File: src/rtl/multicycle_datapath.sv
// Multi-cycle 16-bit-ISA datapath with integrated sequencer.
// One shared memory port carries instruction fetches and LW/SW traffic.
module multicycle_datapath #(
    parameter int          DATA_W   = 16,
    parameter int          ADDR_W   = 16,
    parameter int unsigned PC_RESET = 10
) (
    input  logic              Clock,
    input  logic              Reset,
    output logic              mem_req,
    output logic              mem_we,
    output logic [ADDR_W-1:0] mem_addr,
    output logic [DATA_W-1:0] mem_wdata,
    input  logic [DATA_W-1:0] mem_rdata,
    input  logic              mem_ready,
    output logic              halted,
    output logic              overflow,
    output logic [ADDR_W-1:0] dbg_pc,
    output logic [DATA_W-1:0] dbg_alu_out
);
    localparam int SHW = $clog2(DATA_W);
    localparam int M   = DATA_W - 1;

    localparam logic [2:0] OP_R    = 3'd0;
    localparam logic [2:0] OP_ADDI = 3'd1;
    localparam logic [2:0] OP_LW   = 3'd2;
    localparam logic [2:0] OP_SW   = 3'd3;
    localparam logic [2:0] OP_BEQ  = 3'd4;
    localparam logic [2:0] OP_BNE  = 3'd5;
    localparam logic [2:0] OP_JMP  = 3'd6;
    localparam logic [2:0] OP_HALT = 3'd7;

    typedef enum logic [2:0] {S_FETCH, S_DECODE, S_EXEC, S_MEM, S_WB, S_HALT} state_t;

    state_t              r_state, w_next;
    logic [ADDR_W-1:0]   r_pc;
    logic [15:0]         r_ir;
    logic [DATA_W-1:0]   r_a, r_b, r_mdr, r_alu;
    logic                r_ovf;
    logic [DATA_W-1:0]   r_regs [8];

    logic [2:0]          w_op, w_rs, w_rt, w_rd;
    logic [3:0]          w_funct;
    logic [DATA_W-1:0]   w_sext, w_opb, w_sum, w_diff, w_alu, w_rs_val, w_rt_val;
    logic                w_ovf, w_take;
    logic [ADDR_W-1:0]   w_br_off, w_jmp;

    assign w_op     = r_ir[15:13];
    assign w_rs     = r_ir[12:10];
    assign w_rt     = r_ir[9:7];
    assign w_rd     = r_ir[6:4];
    assign w_funct  = r_ir[3:0];
    assign w_sext   = DATA_W'($signed(r_ir[6:0]));
    assign w_br_off = ADDR_W'($signed({r_ir[6:0], 1'b0}));
    assign w_jmp    = ADDR_W'({r_ir[12:0], 1'b0});

    // r0 is hard-wired to zero on the read side; writes to it are dropped in WB.
    assign w_rs_val = (w_rs == 3'd0) ? '0 : r_regs[w_rs];
    assign w_rt_val = (w_rt == 3'd0) ? '0 : r_regs[w_rt];

    assign w_opb  = (w_op == OP_R) ? r_b : w_sext;
    assign w_sum  = r_a + w_opb;
    assign w_diff = r_a - r_b;
    assign w_take = ((w_op == OP_BEQ) && (r_a == r_b)) || ((w_op == OP_BNE) && (r_a != r_b));

    always_comb begin
        w_alu = '0;
        w_ovf = 1'b0;
        case (w_op)
            OP_R: begin
                case (w_funct)
                    4'd0: begin
                        w_alu = w_sum;
                        w_ovf = (r_a[M] == r_b[M]) && (w_sum[M] != r_a[M]);
                    end
                    4'd1: begin
                        w_alu = w_diff;
                        w_ovf = (r_a[M] != r_b[M]) && (w_diff[M] != r_a[M]);
                    end
                    4'd2: w_alu = r_a & r_b;
                    4'd3: w_alu = r_a | r_b;
                    4'd4: w_alu = r_a ^ r_b;
                    4'd5: w_alu = {{(DATA_W-1){1'b0}}, ($signed(r_a) < $signed(r_b))};
                    4'd6: w_alu = r_a << r_b[SHW-1:0];
                    4'd7: w_alu = r_a >> r_b[SHW-1:0];
                    default: w_alu = '0;
                endcase
            end
            OP_ADDI: begin
                w_alu = w_sum;
                w_ovf = (r_a[M] == w_sext[M]) && (w_sum[M] != r_a[M]);
            end
            OP_LW, OP_SW: w_alu = w_sum;
            default: w_alu = w_diff;
        endcase
    end

    // Port signals depend only on registered state, so they stay stable during wait cycles.
    always_comb begin
        w_next    = r_state;
        mem_req   = 1'b0;
        mem_we    = 1'b0;
        mem_addr  = r_pc;
        mem_wdata = r_b;
        case (r_state)
            S_FETCH: begin
                mem_req = !Reset;
                if (mem_ready) w_next = S_DECODE;
            end
            S_DECODE: w_next = (w_op == OP_HALT) ? S_HALT : S_EXEC;
            S_EXEC: begin
                case (w_op)
                    OP_BEQ, OP_BNE, OP_JMP: w_next = S_FETCH;
                    OP_LW, OP_SW:           w_next = S_MEM;
                    default:                w_next = S_WB;
                endcase
            end
            S_MEM: begin
                mem_req  = !Reset;
                mem_we   = !Reset && (w_op == OP_SW);
                mem_addr = ADDR_W'(r_alu);
                if (mem_ready) w_next = (w_op == OP_LW) ? S_WB : S_FETCH;
            end
            S_WB:    w_next = S_FETCH;
            default: w_next = S_HALT;
        endcase
    end

    always_ff @(posedge Clock) begin
        if (Reset) begin
            r_state <= S_FETCH;
            r_pc    <= ADDR_W'(PC_RESET);
            r_ir    <= '0;
            r_a     <= '0;
            r_b     <= '0;
            r_mdr   <= '0;
            r_alu   <= '0;
            r_ovf   <= 1'b0;
            for (int i = 0; i < 8; i++) r_regs[i] <= '0;
        end else begin
            r_state <= w_next;
            case (r_state)
                S_FETCH: begin
                    if (mem_ready) begin
                        r_ir <= mem_rdata[15:0];
                        r_pc <= r_pc + ADDR_W'(2);
                    end
                end
                S_DECODE: begin
                    r_a <= w_rs_val;
                    r_b <= w_rt_val;
                end
                S_EXEC: begin
                    r_alu <= w_alu;
                    if (w_ovf) r_ovf <= 1'b1;
                    if (w_take) r_pc <= r_pc + w_br_off;
                    else if (w_op == OP_JMP) r_pc <= w_jmp;
                end
                S_MEM: begin
                    if (mem_ready && (w_op == OP_LW)) r_mdr <= mem_rdata;
                end
                S_WB: begin
                    if ((w_op == OP_R) && !w_funct[3] && (w_rd != 3'd0)) r_regs[w_rd] <= r_alu;
                    else if ((w_op == OP_ADDI) && (w_rt != 3'd0))        r_regs[w_rt] <= r_alu;
                    else if ((w_op == OP_LW) && (w_rt != 3'd0))          r_regs[w_rt] <= r_mdr;
                end
                default: ;
            endcase
        end
    end

    assign halted      = (r_state == S_HALT);
    assign overflow    = r_ovf;
    assign dbg_pc      = r_pc;
    assign dbg_alu_out = r_alu;
endmodule

File: config.mk
export PLATFORM = ihp-sg13g2
export DESIGN_NAME = multicycle_datapath
export DESIGN_NICKNAME = d
export VERILOG_FILES = /design/src/rtl/multicycle_datapath.sv
export SDC_FILE = /design/constraint.sdc
export NUM_CORES = 1
export LEC_CHECK = 0
export BUFFER_PORTS_ARGS = -buffer_cell sg13g2_buf_2
export CAP_MARGIN = 20
export CORE_ASPECT_RATIO = 0.9
export CORE_MARGIN = 20
export CORE_UTILIZATION = 25
export DETAILED_ROUTE_END_ITERATION = 8
export PLACE_DENSITY = 0.48
export SYNTH_ARGS = -nofsm -noshare
export SYNTH_HDL_FRONTEND = slang
export SYNTH_SLANG_ARGS = --single-unit
File: constraint.sdc
create_clock -name Clock -period 2.8 [get_ports Clock]
set_input_delay 0 -clock Clock [delete_from_list [all_inputs] [get_ports Clock]]
set_output_delay 0 -clock Clock [all_outputs]
set_load 0.05 [all_outputs]
==> summary.md, run 1 <==
| Metric | Value |
|---|---|
| Status | completed |
| Worst Path Arrival | between 2 and 3 ns |
| RR Startpoint | r_ir[13]$_SDFFE_PP0P_ |
| DIE WIDTH | about 400 um |
| Placed cells | 2420 |
| Synth Register Bits | 217 |
| Count of cell types in the netlist | 35 |
| R2R depth | 14 |
| Initial Util | 0.252 |
| Ant diodes | 0 |
| Via density | ~6.5 |
| Most frequent cells in the layout | 404 x nand2_1, 266 x o21ai_1, 238 x buf_1, 217 x dfrbpq_1, 217 x tiehi |
| Routed len/inst | approximately 35 um |
| WL final | about 88000 um |
| Setup crit start kind | flop |
| Switch Pwr | around 0.0027 W |
| Post-synthesis cell area | about 0.03 mm2 |
| Pre-antenna DRT Iters | 5 |
| Hold Path Cell Cnt | 3 |
| Final setup fails | 0 |
| Seq/Total Area, Yosys | 0.356 |
| Tap Count | 0 |
| Fmax | 0.380 GHz |
| GR Util Metal4 | 0.00132 |
| Metal2 usage | 0.161 |
| Max-fanout violation count | 0 |
| Seq pwr share | 0.476 |
| Core box area | 0.118 mm2 |
| Critical path class | flop to flop |
| GRT overflow | 0 |
| Min-delay worst type | input port to flop |
| Clock share of power | 0.288 |
| Avg Cell Area, Syn | 13.9 um2 |
| Hold Crit Endpoint | r_regs[1][15]$_SDFFCE_PN0P_ |
| Fill cells | slightly above 8000 |
| GR peak layer | Metal2 |
| Setup TNS Final | 0 ns |
| DR DRC count | 0 |
| Tot GR Track Use | 0.0744 |
| Gpl congestion | around 0.55 |
| CTS clk-pin slew, worst paths | roughly 0.030 ns |
| Crit-path max FO | 8 |
| Final hold vios | 0 |
| First-pass GRT wire length | 127000 um |
| Worst-Skew Late Latency | about 0.26 ns |
| Initial antenna violation count | 0 |
| Worst-margin pin slew | 0.537 ns |
| Ys Warns | 1 |
| CTS root buffer | buf_16 |
| Commonest non-fill, non-tap cell in the layout | nand2_1 |
| Pleak | approximately 5400 nW |
| Share of cells above drive strength 1 | 0.0566 |
| Non-Filler Instances | around 2500 |
| Period utilization | 0.940 |
| Register area | approximately 0.011 mm2 |
| Post-Synthesis Cells | around 2200 |
| Num Clock Sinks | ~220 |
| Final Max Slew Viols | 0 |
| Maximum vdd drop | a little under 0.007 V |
| Area growth from synthesis to layout | 13.1% |
| RR Endpoint | dbg_alu_out[15]$_SDFFE_PP0P_ |
| TritonCTS Buffers | 33 |
| CTS tree | built |
| CP endpoint kind | flop |
| # rows | 86 |
| Fin Clk Skew | roughly 0.014 ns |
| Max-cap viol count | 0 |
| PwrDens | between 200 and 300 mW/mm2 |
| Detail Placement HPWL | ~70000 um |
| I/O pin count | 87 |
| ANT nets after route | 0 |
| Initial DRC Count | just under 900 |
| Area of the multi-input gates | 0.0168 mm2 |
| Vias in the first global route | 16240 |
| P_int | approximately 0.0070 W |
| Nets@finish | 2494 |
| Unrepaired setup endpoints after global routing | false |
| Metal3 Track Usage GR | 0.137 |
| Die Area | approximately 0.15 mm2 |
| Largest net degree at the start of global routing | 9 |
| Worst R2R Setup Slack | 0.17 ns |
| I/O Buffers | 85 |
| Chip height | around 370 um |
| Switching share of power | 0.278 |
| Vias | around 16000 |
| H-tree lvl count | 2 |
| Slew HR | 0.786 |
| CP required | 2.93 ns |
| Final Critical Period | between 2 and 3 ns |
| Worst hold path startpoint | Reset |
| Clock Tree Buf Depth | 3 |
| Comb power frac | 0.236 |
==> state kept, by name (all words and copies together) (netlist names), named ones only <==
name         flops
dbg_alu_out     16
dbg_pc          15
mem_wdata       16
overflow         1
r_a             16
r_ir            16
r_mdr           16
r_regs         112
r_state          3
==> power groups by stage <==
stage | clock, W | combinational, W | sequential (W)
6_report | 0.00278 | 0.00228 | 0.00460
5_1_grt | 0.00291 | 0.00247 | 0.00462
4_1_cts | 0.00279 | 0.00227 | 0.00460
3_5_place_dp | 0 | 0.00225 | 0.00463
3_3_place_gp | 0 | 0.00224 | 0.00463
2_1_floorplan | 0 | 0.00154 | 0.00462
==> final cells by class <==
class                   instances  share of cell area
repair buffers                356              0.0871
inverters                      43             0.00694
multi-input cells            1606               0.498
clock inverters                 1            0.000161
tie cells                     218              0.0469
flip-flops and latches        217               0.315
clock buffers                  34              0.0457
==> Yosys cell counts <==
master    number  area share
nand2_1      404       0.098
o21ai_1      266       0.081
buf_1        262       0.064
dfrbpq_1     217        0.36
nor2_1       157       0.038
a21oi_1      148       0.045
mux2_1       118       0.072
a22oi_1       89       0.032
a221oi_1      54       0.026
inv_1         43      0.0078
nor2b_1       43       0.013
xnor2_1       39       0.019
mux4_1        38       0.049
nor3_1        35       0.011
and2_1        34       0.010
nand3_1       34       0.010
nand2b_1      31      0.0094
xor2_1        31       0.015
a21o_1        24       0.010
nor4_1        19      0.0069
buf_2         15      0.0046
or2_1         14      0.0043
and3_1         7      0.0030
nand4_1        5      0.0018
buf_4          4      0.0019
or4_1          4      0.0019
and4_1         3      0.0015
buf_8          3      0.0024
or3_1          3      0.0013
nand3b_1       2     0.00085
nor4_2         2      0.0015
a21oi_2        1     0.00049
nand2_2        1     0.00036
tiehi          1     0.00024
tielo          1     0.00024
==> metrics by stage <==
| step | setup WS (ns) | cell area [um2] | hold WS [ns] | utilization | total power [W] |
|---|---|---|---|---|---|
| global route | 0.0240 | 33700 | 0.0602 | 0.285 | 0.0100 |
| detailed placement | 0.0876 | 31900 | 0.188 | 0.270 | 0.00688 |
| global placement | 0.181 | 31900 | 0.187 | 0.270 | 0.00687 |
| CTS | 0.0638 | 33700 | 0.0383 | 0.285 | 0.00966 |
| floorplan | 0.674 | 31400 | 0.106 | - | 0.00616 |
| finish | 0.167 | 33700 | 0.0747 | 0.285 | 0.00965 |
==> metal layers <==
metal   vias to the layer above  wire length [um]
Metal2                     7499             40400
Metal5                        -                87
Metal1                     8030                 -
Metal4                       16              3150
Metal3                      504             44000
==> cell families (layout without fill, tap and decap cells) <==
family | Yosys count | in the layout | synth area share
simple gates | 798 | 798 | 0.214
compound gates | 582 | 582 | 0.195
buf+inv | 327 | 434 | 0.0804
flops | 217 | 217 | 0.356
mux | 156 | 156 | 0.120
xor+xnor | 70 | 70 | 0.0340
other cells | 2 | 218 | 0.000486
==> critical path, cell delays in order (launching register included) <==
cell and delay (ns):
dfrbpq_1 0.19, buf_1 0.15, or3_1 0.24, buf_2 0.19
buf_1 0.18, nor2_1 0.09, nor3_1 0.18, or2_1 0.14
nor3_1 0.06, a221oi_1 0.28, nand4_1 0.18, a221oi_1 0.26
nor4_1 0.10, a221oi_1 0.16, a21oi_1 0.09
==> worst max-delay path by stage <==
stage,from,depth (start not counted),end,slack [ns]
after floorplan,mem_wdata[1]$_SDFFE_PP0P_,15,dbg_alu_out[15]$_SDFFE_PP0P_,0.67
after global placement,r_ir[15]$_SDFFE_PP0P_,13,dbg_alu_out[15]$_SDFFE_PP0P_,0.18
after global routing,r_ir[13]$_SDFFE_PP0P_,14,dbg_alu_out[15]$_SDFFE_PP0P_,0.02
after detailed placement,r_ir[15]$_SDFFE_PP0P_,11,dbg_alu_out[15]$_SDFFE_PP0P_,0.09
after CTS,r_ir[15]$_SDFFE_PP0P_,11,dbg_alu_out[15]$_SDFFE_PP0P_,0.06
final,r_ir[13]$_SDFFE_PP0P_,14,dbg_alu_out[15]$_SDFFE_PP0P_,0.17
==> what timing repair did <==
| action | in CTS | in global routing |
|---|---|---|
| gates resized for setup | 0 | 2 |
| hold buffers | 17 | 0 |
| hold endpoints to repair | 39 | 0 |
| setup endpoints to repair | 0 | 3 |
| setup buffers | 0 | 3 |
Power figures use the tool's default switching activity.
==> run 2: changes to the inputs <==
--- a/config.mk
+++ b/config.mk
@@ -11,6 +11,7 @@
 export CORE_MARGIN = 20
 export CORE_UTILIZATION = 25
 export DETAILED_ROUTE_END_ITERATION = 8
+export GPL_TIMING_DRIVEN = 0
 export PLACE_DENSITY = 0.48
 export SYNTH_ARGS = -nofsm -noshare
 export SYNTH_HDL_FRONTEND = slang
==> constraint.sdc (replaced) <==
create_clock -name Clock -period 3.4 [get_ports Clock]
set_input_delay 0 -clock Clock [delete_from_list [all_inputs] [get_ports Clock]]
set_output_delay 0 -clock Clock [all_outputs]
set_load 0.05 [all_outputs]
==> summary.md, run 2 (synthesis gave the netlist of run 1 again) <==
| Metric | Value |
|---|---|
| Fmax | 0.320 GHz (was 0.380 GHz) |
| Tot GR Track Use | 0.0845 (was 0.0744) |
| Critical path's largest stage delay | 0.44 ns (was 0.28 ns) |
| Worst-margin pin slew | 0.535 ns (was 0.537 ns) |
| Initial Util | 0.252 (unchanged) |
| First-pass GRT wire length | 142000 um (was 127000 um) |
| Worst-Skew Late Latency | 0.26 ns (about the same) |
| Num Clock Sinks | 217 (unchanged) |
| Vias | 17124 (was 16049) |
| Metal2 WL | 43800 um (was 40400 um) |
| Non-Filler Instances | 2659 (was 2475) |
| Period utilization | 0.918 (was 0.940) |
| Final Max Slew Viols | 0 (unchanged) |
| Max-fanout violation count | 0 (unchanged) |
| CTS root buffer | buf_16 (unchanged) |
| Setup repair bufs after CTS | 0 (unchanged) |
| Chip height | 368 um (unchanged) |
| Fin area | 0.0351 mm2 (was 0.0337 mm2) |
| Placed cells | 2608 (was 2420) |
| Final hold vios | 0 (unchanged) |
| Initial antenna violation count | 0 (unchanged) |
| Slowest stage cell, crit path | a221oi_1 (unchanged) |
| Gpl congestion | 0.520 (was 0.549) |
| Wire length on Metal4 | 4170 um (was 3150 um) |
| Vias in the first global route | 17211 (was 16240) |
| Worst Path Arrival | 3.24 ns (was 2.77 ns) |
| Area growth from synthesis to layout | 17.7% (was 13.1%) |
| GRT overflow | 0 (unchanged) |
| CP cell instances | buf_8, nor3_1, buf_2, buf_2, buf_1, nand2_1, o21ai_1, a221oi_1, buf_1, nand2_2, a221oi_1, nor3_1, o21ai_1, xnor2_1, a221oi_1, nor2_1 (was buf_1, or3_1, buf_2, buf_1, nor2_1, nor3_1, or2_1, nor3_1, a221oi_1, nand4_1, a221oi_1, nor4_1, a221oi_1, a21oi_1) |
| Status | completed (unchanged) |
| Maximum vdd drop | 0.00623 V (was 0.00692 V) |
| Worst setup margin | 0.279 ns (was 0.167 ns) |
| Commonest non-fill, non-tap cell in the layout | buf_1 (was nand2_1) |
| I/O pin count | 87 (unchanged) |
| Critical path class | flop to flop (unchanged) |
| CTS clk-pin slew, worst paths | 0.03 ns (about the same) |
| Worst R2R Setup Slack | 0.28 ns (was 0.17 ns) |
| CP endpoint kind | flop (unchanged) |
| Pleak | 5310 nW (was 5400 nW) |
| ANT nets after route | 0 (unchanged) |
| Crit-path max FO | 8 (unchanged) |
| Tap Count | 0 (unchanged) |
| Clock Tree Buf Depth | 3 (unchanged) |
| DR WL Metal3 | 50600 um (was 44000 um) |
| CP required | 3.52 ns (was 2.93 ns) |
| Top reg by flops | r_regs (unchanged) |
| Setup TNS Final | 0 ns (unchanged) |
| Unrepaired setup endpoints after global routing | false (unchanged) |
| Most frequent cells in the layout | 419 x buf_1, 404 x nand2_1, 266 x o21ai_1, 217 x dfrbpq_1, 217 x tiehi (was 404 x nand2_1, 266 x o21ai_1, 238 x buf_1, 217 x dfrbpq_1, 217 x tiehi) |
| H-tree lvl count | 2 (unchanged) |
| Post-CTS sizing | 0 (unchanged) |
| # rows | 86 (unchanged) |
| Cts hold-fix bufs | 16 (was 17) |
| Worst slack at placement | 0.378 ns (was 0.0876 ns) |
| Slew HR | 0.787 (was 0.786) |
| DIE WIDTH | 404 um (unchanged) |
| Initial DRC Count | 1217 (was 872) |
| TritonCTS Buffers | 33 (unchanged) |
| Setup crit start kind | flop (unchanged) |
| Largest net degree at the start of global routing | 9 (unchanged) |
| WL final | 99400 um (was 87600 um) |
| Share of cells above drive strength 1 | 0.0538 (was 0.0566) |
| I/O Buffers | 83 (was 85) |
| CP dominant cell by count | a221oi_1 (unchanged) |
| Core box area | 0.118 mm2 (unchanged) |
| Via density | 6.44 (was 6.48) |
| PwrDens | 235 mW/mm2 (was 286 mW/mm2) |
| Final Critical Period | 3.12 ns (was 2.63 ns) |
| Detail Placement HPWL | 82900 um (was 71500 um) |
| Final hold slack | 0.0629 ns (was 0.0747 ns) |
| DR DRC count | 0 (unchanged) |
| Routed len/inst | 37.4 um (was 35.4 um) |
| Ant diodes | 0 (unchanged) |
| Fill cells | 8070 (was 8104) |
| CTS tree | built (unchanged) |
| DP Area | 0.0333 mm2 (was 0.0319 mm2) |
| Pre-antenna DRT Iters | 5 (unchanged) |
| Die Area | 0.149 mm2 (unchanged) |
| Max reg flops | 112 (unchanged) |
| Max-cap viol count | 0 (unchanged) |
| Min-delay worst type | input port to flop (unchanged) |
| Fin Clk Skew | 0.00980 ns (was 0.0145 ns) |
| Nets@finish | 2678 (was 2494) |
| Final setup fails | 0 (unchanged) |
run 2: changes by cell type in the layout (fill, tap and decap cells not counted), sizes merged:
cell	change
dlygate4sd3	-1
buf	+185
run 2: path summary, 6_finish.rpt:
kind | from | to | depth (start not counted)
min | mem_ready | r_state[0]$_SDFFE_PP0P_ | 3
min reg2reg | r_mdr[9]$_SDFFE_PP0P_ | r_mdr[9]$_SDFFE_PP0P_ | 2
max | r_ir[13]$_SDFFE_PP0P_ | dbg_alu_out[9]$_SDFFE_PP0P_ | 16
max reg2reg | r_ir[13]$_SDFFE_PP0P_ | dbg_alu_out[9]$_SDFFE_PP0P_ | 16
run 2: worst max-delay path: cells and delay by family (launching register included):
kind | cells | cell delay, ns
XOR/XNOR | 1 | 0.13
AO/OA/AOI/OAI | 5 | 1.35
flip-flops | 1 | 0.19
AND/OR/NAND/NOR | 5 | 0.44
buffers and inverters | 5 | 0.86
run 2: area by class of cell:
type	instances	area, um2	share of cell area
multi-input cells	1606	16800	0.479
flip-flops and latches	217	10600	0.303
plain buffers	284	2170	0.0617
repair buffers	256	2150	0.0613
tie cells	218	1580	0.0450
clock buffers	34	1540	0.0439
inverters	43	234	0.00666
clock inverters	1	5.44	0.000155
run 2: report_power, final:
part / switching (W) / internal, W
Sequential: 0.0000790 / 0.00363
Combinational: 0.00148 / 0.000745
Clock: 0.000844 / 0.00146
run 2: stage by stage:
step / util / power, W
after floorplan: - / 0.00507
after global placement: 0.272 / 0.00579
after detailed placement: 0.282 / 0.00592
after CTS: 0.297 / 0.00822
after global routing: 0.297 / 0.00850
final: 0.297 / 0.00824
run 2: routing by layer:
metal,vias to the layer above,global-route usage,part of all wire
Metal5,-,0.00204,0.0084
Metal4,36,0.00247,0.042
Metal3,659,0.158,0.51
Metal2,8022,0.177,0.44
Metal1,8407,-,-
==> run 3: changes to the inputs <==
--- a/config.mk
+++ b/config.mk
@@ -7,12 +7,15 @@
 export LEC_CHECK = 0
 export BUFFER_PORTS_ARGS = -buffer_cell sg13g2_buf_2
 export CAP_MARGIN = 20
+export CELL_PAD_IN_SITES_DETAIL_PLACEMENT = 0
+export CELL_PAD_IN_SITES_GLOBAL_PLACEMENT = 1
 export CORE_ASPECT_RATIO = 0.9
 export CORE_MARGIN = 20
 export CORE_UTILIZATION = 25
+export CTS_BUF_LIST = sg13g2_buf_8
 export DETAILED_ROUTE_END_ITERATION = 8
 export GPL_TIMING_DRIVEN = 0
-export PLACE_DENSITY = 0.48
+export PLACE_DENSITY = 0.56
 export SYNTH_ARGS = -nofsm -noshare
 export SYNTH_HDL_FRONTEND = slang
 export SYNTH_SLANG_ARGS = --single-unit
==> summary.md, run 3 (synthesis gave the netlist of run 1 again) <==
| Metric | Value |
|---|---|
| Status | completed (unchanged) |
| Fin util | 0.291 (was 0.297) |
| Switching share of power | 0.310 (was 0.292) |
| CP endpoint kind | flop (unchanged) |
| Crit path buf inv count | 5 (unchanged) |
| Metal2 usage | 0.185 (was 0.177) |
| Via density | 6.41 (was 6.44) |
| Initial Util | 0.252 (unchanged) |
| CTS root buffer | buf_8 (was buf_16) |
| Crit-path max FO | 8 (unchanged) |
| Unrepaired setup endpoints after global routing | false (unchanged) |
| Critical path's largest stage delay | 0.47 ns (was 0.44 ns) |
| Chip height | 368 um (unchanged) |
| R2R depth | 16 (unchanged) |
| Setup TNS Final | 0 ns (unchanged) |
| Vias in the first global route | 17338 (was 17211) |
| Core box area | 0.118 mm2 (unchanged) |
| Gpl congestion | 0.505 (was 0.520) |
| Largest net degree at the start of global routing | 9 (unchanged) |
| Fin Clk Skew | 0.00948 ns (was 0.00980 ns) |
| TritonCTS Buffers | 33 (unchanged) |
| Routed len/inst | 38.2 um (was 37.4 um) |
| Non-Filler Instances | 2664 (was 2659) |
| Tap Count | 0 (unchanged) |
| Ant diodes | 0 (unchanged) |
| Area growth from synthesis to layout | 15.2% (was 17.7%) |
| Setup crit start kind | flop (unchanged) |
| Max-fanout violation count | 0 (unchanged) |
| Final Max Slew Viols | 0 (unchanged) |
| P_int | 0.00509 W (was 0.00583 W) |
| Die Area | 0.149 mm2 (unchanged) |
| Tot GR Track Use | 0.0870 (was 0.0845) |
| Commonest non-fill, non-tap cell in the layout | buf_1 (unchanged) |
| GR Util Metal4 | 0.000899 (was 0.00247) |
| Clock Tree Buf Depth | 3 (unchanged) |
| CP delay by family, top | compound AO/OA/AOI/OAI gates (unchanged) |
| Max-cap viol count | 0 (unchanged) |
| Share of cells above drive strength 1 | 0.0537 (was 0.0538) |
| Maximum vdd drop | 0.00340 V (was 0.00623 V) |
| Worst hold path startpoint | Reset (was mem_ready) |
| Period utilization | 0.918 (about the same) |
| CP required | 3.56 ns (was 3.52 ns) |
| RR Endpoint | dbg_alu_out[9]$_SDFFE_PP0P_ (unchanged) |
| GRT overflow | 0 (unchanged) |
| Final hold vios | 0 (unchanged) |
| Area of the multi-input gates | 0.0168 mm2 (unchanged) |
| Placed cells | 2608 (unchanged) |
| Final setup fails | 0 (unchanged) |
| Seq pwr share | 0.502 (was 0.450) |
| # rows | 86 (unchanged) |
| PwrDens | 215 mW/mm2 (was 235 mW/mm2) |
| Vias | 17081 (was 17124) |
| Worst-margin pin slew | 0.537 ns (was 0.535 ns) |
| Initial antenna violation count | 0 (unchanged) |
| Final hold slack | 0.0652 ns (was 0.0629 ns) |
| WL final | 102000 um (was 99400 um) |
| DR DRC count | 0 (unchanged) |
| Fmax | 0.321 GHz (was 0.320 GHz) |
| Initial DRC Count | 1036 (was 1217) |
| Slowest stage cell, crit path | a221oi_1 (unchanged) |
| Fill cells | 8185 (was 8070) |
| Final Critical Period | 3.12 ns (about the same) |
| Switch Pwr | 0.00229 W (was 0.00240 W) |
| Top reg by flops | r_regs (unchanged) |
| Most frequent cells in the layout | 419 x buf_1, 404 x nand2_1, 266 x o21ai_1, 217 x dfrbpq_1, 217 x tiehi (unchanged) |
| Pre-antenna DRT Iters | 4 (was 5) |
| Setup repair bufs after CTS | 0 (unchanged) |
| ANT nets after route | 0 (unchanged) |
| Metal3 Track Usage GR | 0.162 (was 0.158) |
| Worst-Skew Late Latency | 0.30 ns (was 0.26 ns) |
| Worst Path Arrival | 3.28 ns (was 3.24 ns) |
| Slew HR | 0.786 (was 0.787) |
| I/O Buffers | 83 (unchanged) |
| Min-delay worst type | input port to flop (unchanged) |
| Worst R2R Setup Slack | 0.28 ns (about the same) |
| RR Startpoint | r_ir[13]$_SDFFE_PP0P_ (unchanged) |
| DIE WIDTH | 404 um (unchanged) |
| Hold Crit Endpoint | dbg_pc[2]$_SDFFE_PP0P_ (was r_state[0]$_SDFFE_PP0P_) |
| Pleak | 5330 nW (was 5310 nW) |
| Comb power frac | 0.302 (was 0.270) |
| CTS tree | built (unchanged) |
| Critical path class | flop to flop (unchanged) |
| CP cell instances | buf_8, nor3_1, buf_2, buf_2, buf_1, nand2_1, o21ai_1, a221oi_1, buf_1, nand2_2, a221oi_1, nor3_1, o21ai_1, xnor2_1, a221oi_1, nor2_1 (unchanged) |
| Num Clock Sinks | 217 (unchanged) |
| First-pass GRT wire length | 145000 um (was 142000 um) |
| I/O pin count | 87 (unchanged) |
| CP dominant cell by count | a221oi_1 (unchanged) |
| Max reg flops | 112 (unchanged) |
| H-tree lvl count | 2 (unchanged) |
| Hold Path Cell Cnt | 3 (unchanged) |
| Clock share of power | 0.195 (was 0.280) |
| Nets@finish | 2679 (was 2678) |
| CTS clk-pin slew, worst paths | 0.04 ns (was 0.03 ns) |
| GR peak layer | Metal2 (unchanged) |
| Detail Placement HPWL | 85700 um (was 82900 um) |
| Register area | 0.0106 mm2 (unchanged) |
==> run 3: routing by layer <==
| metal | routed length (um) | vias up |
|---|---|---|
| Metal3 | 52100 | 500 |
| Metal4 | 3180 | 24 |
| Metal1 | - | 8414 |
| Metal2 | 45900 | 8143 |
| Metal5 | 559 | - |
==> run 3: final cells by class <==
| type | instances | share of cell area |
|---|---|---|
| buffer | 284 | 0.0630 |
| clock buffer | 33 | 0.0226 |
| clock inverter | 6 | 0.00100 |
| inverter | 43 | 0.00680 |
| multi-input combinational | 1606 | 0.489 |
| sequential | 217 | 0.309 |
| tie | 218 | 0.0460 |
| timing repair buffer | 257 | 0.0631 |
==> run 3: repair_timing <==
item                                   CTS  global route
resized for setup                        0             0
setup endpoints to repair                0             0
endpoints found under the hold margin   39             0
hold buffers                            17             0
==> run 3: worst min-delay path, stage by stage <==
cell and delay [ns]:
buf_1 0.14, buf_1 0.15, a21oi_1 0.05
==> run 3: worst max path at each step <==
| stage | cells past startpoint | start | to |
|---|---|---|---|
| after CTS | 16 | r_ir[13]$_SDFFE_PP0P_ | dbg_alu_out[9]$_SDFFE_PP0P_ |
| after global routing | 16 | r_ir[15]$_SDFFE_PP0P_ | dbg_alu_out[9]$_SDFFE_PP0P_ |
| final | 16 | r_ir[13]$_SDFFE_PP0P_ | dbg_alu_out[9]$_SDFFE_PP0P_ |
| after floorplan | 15 | mem_wdata[1]$_SDFFE_PP0P_ | dbg_alu_out[15]$_SDFFE_PP0P_ |
| after detailed placement | 16 | r_ir[13]$_SDFFE_PP0P_ | dbg_alu_out[9]$_SDFFE_PP0P_ |
| after global placement | 14 | r_ir[13]$_SDFFE_PP0P_ | dbg_alu_out[9]$_SDFFE_PP0P_ |
==> run 3: power groups by stage <==
stage	Sequential (W)	Combinational, W	Clock [W]
detailed placement	0.00375	0.00220	0
floorplan	0.00381	0.00127	0
global placement	0.00374	0.00208	0
CTS	0.00371	0.00222	0.00146
finish	0.00371	0.00223	0.00144
global route	0.00372	0.00240	0.00156
==> run 3: through the flow <==
| stage | instance area (um2) | total power, W | worst slack, ns |
|---|---|---|---|
| 2_1_floorplan | 31400 | 0.00507 | 1.27 |
| 3_3_place_gp | 32200 | 0.00582 | 0.370 |
| 3_5_place_dp | 33300 | 0.00595 | 0.262 |
| 4_1_cts | 34400 | 0.00739 | 0.231 |
| 5_1_grt | 34400 | 0.00768 | 0.0764 |
| 6_report | 34400 | 0.00738 | 0.280 |
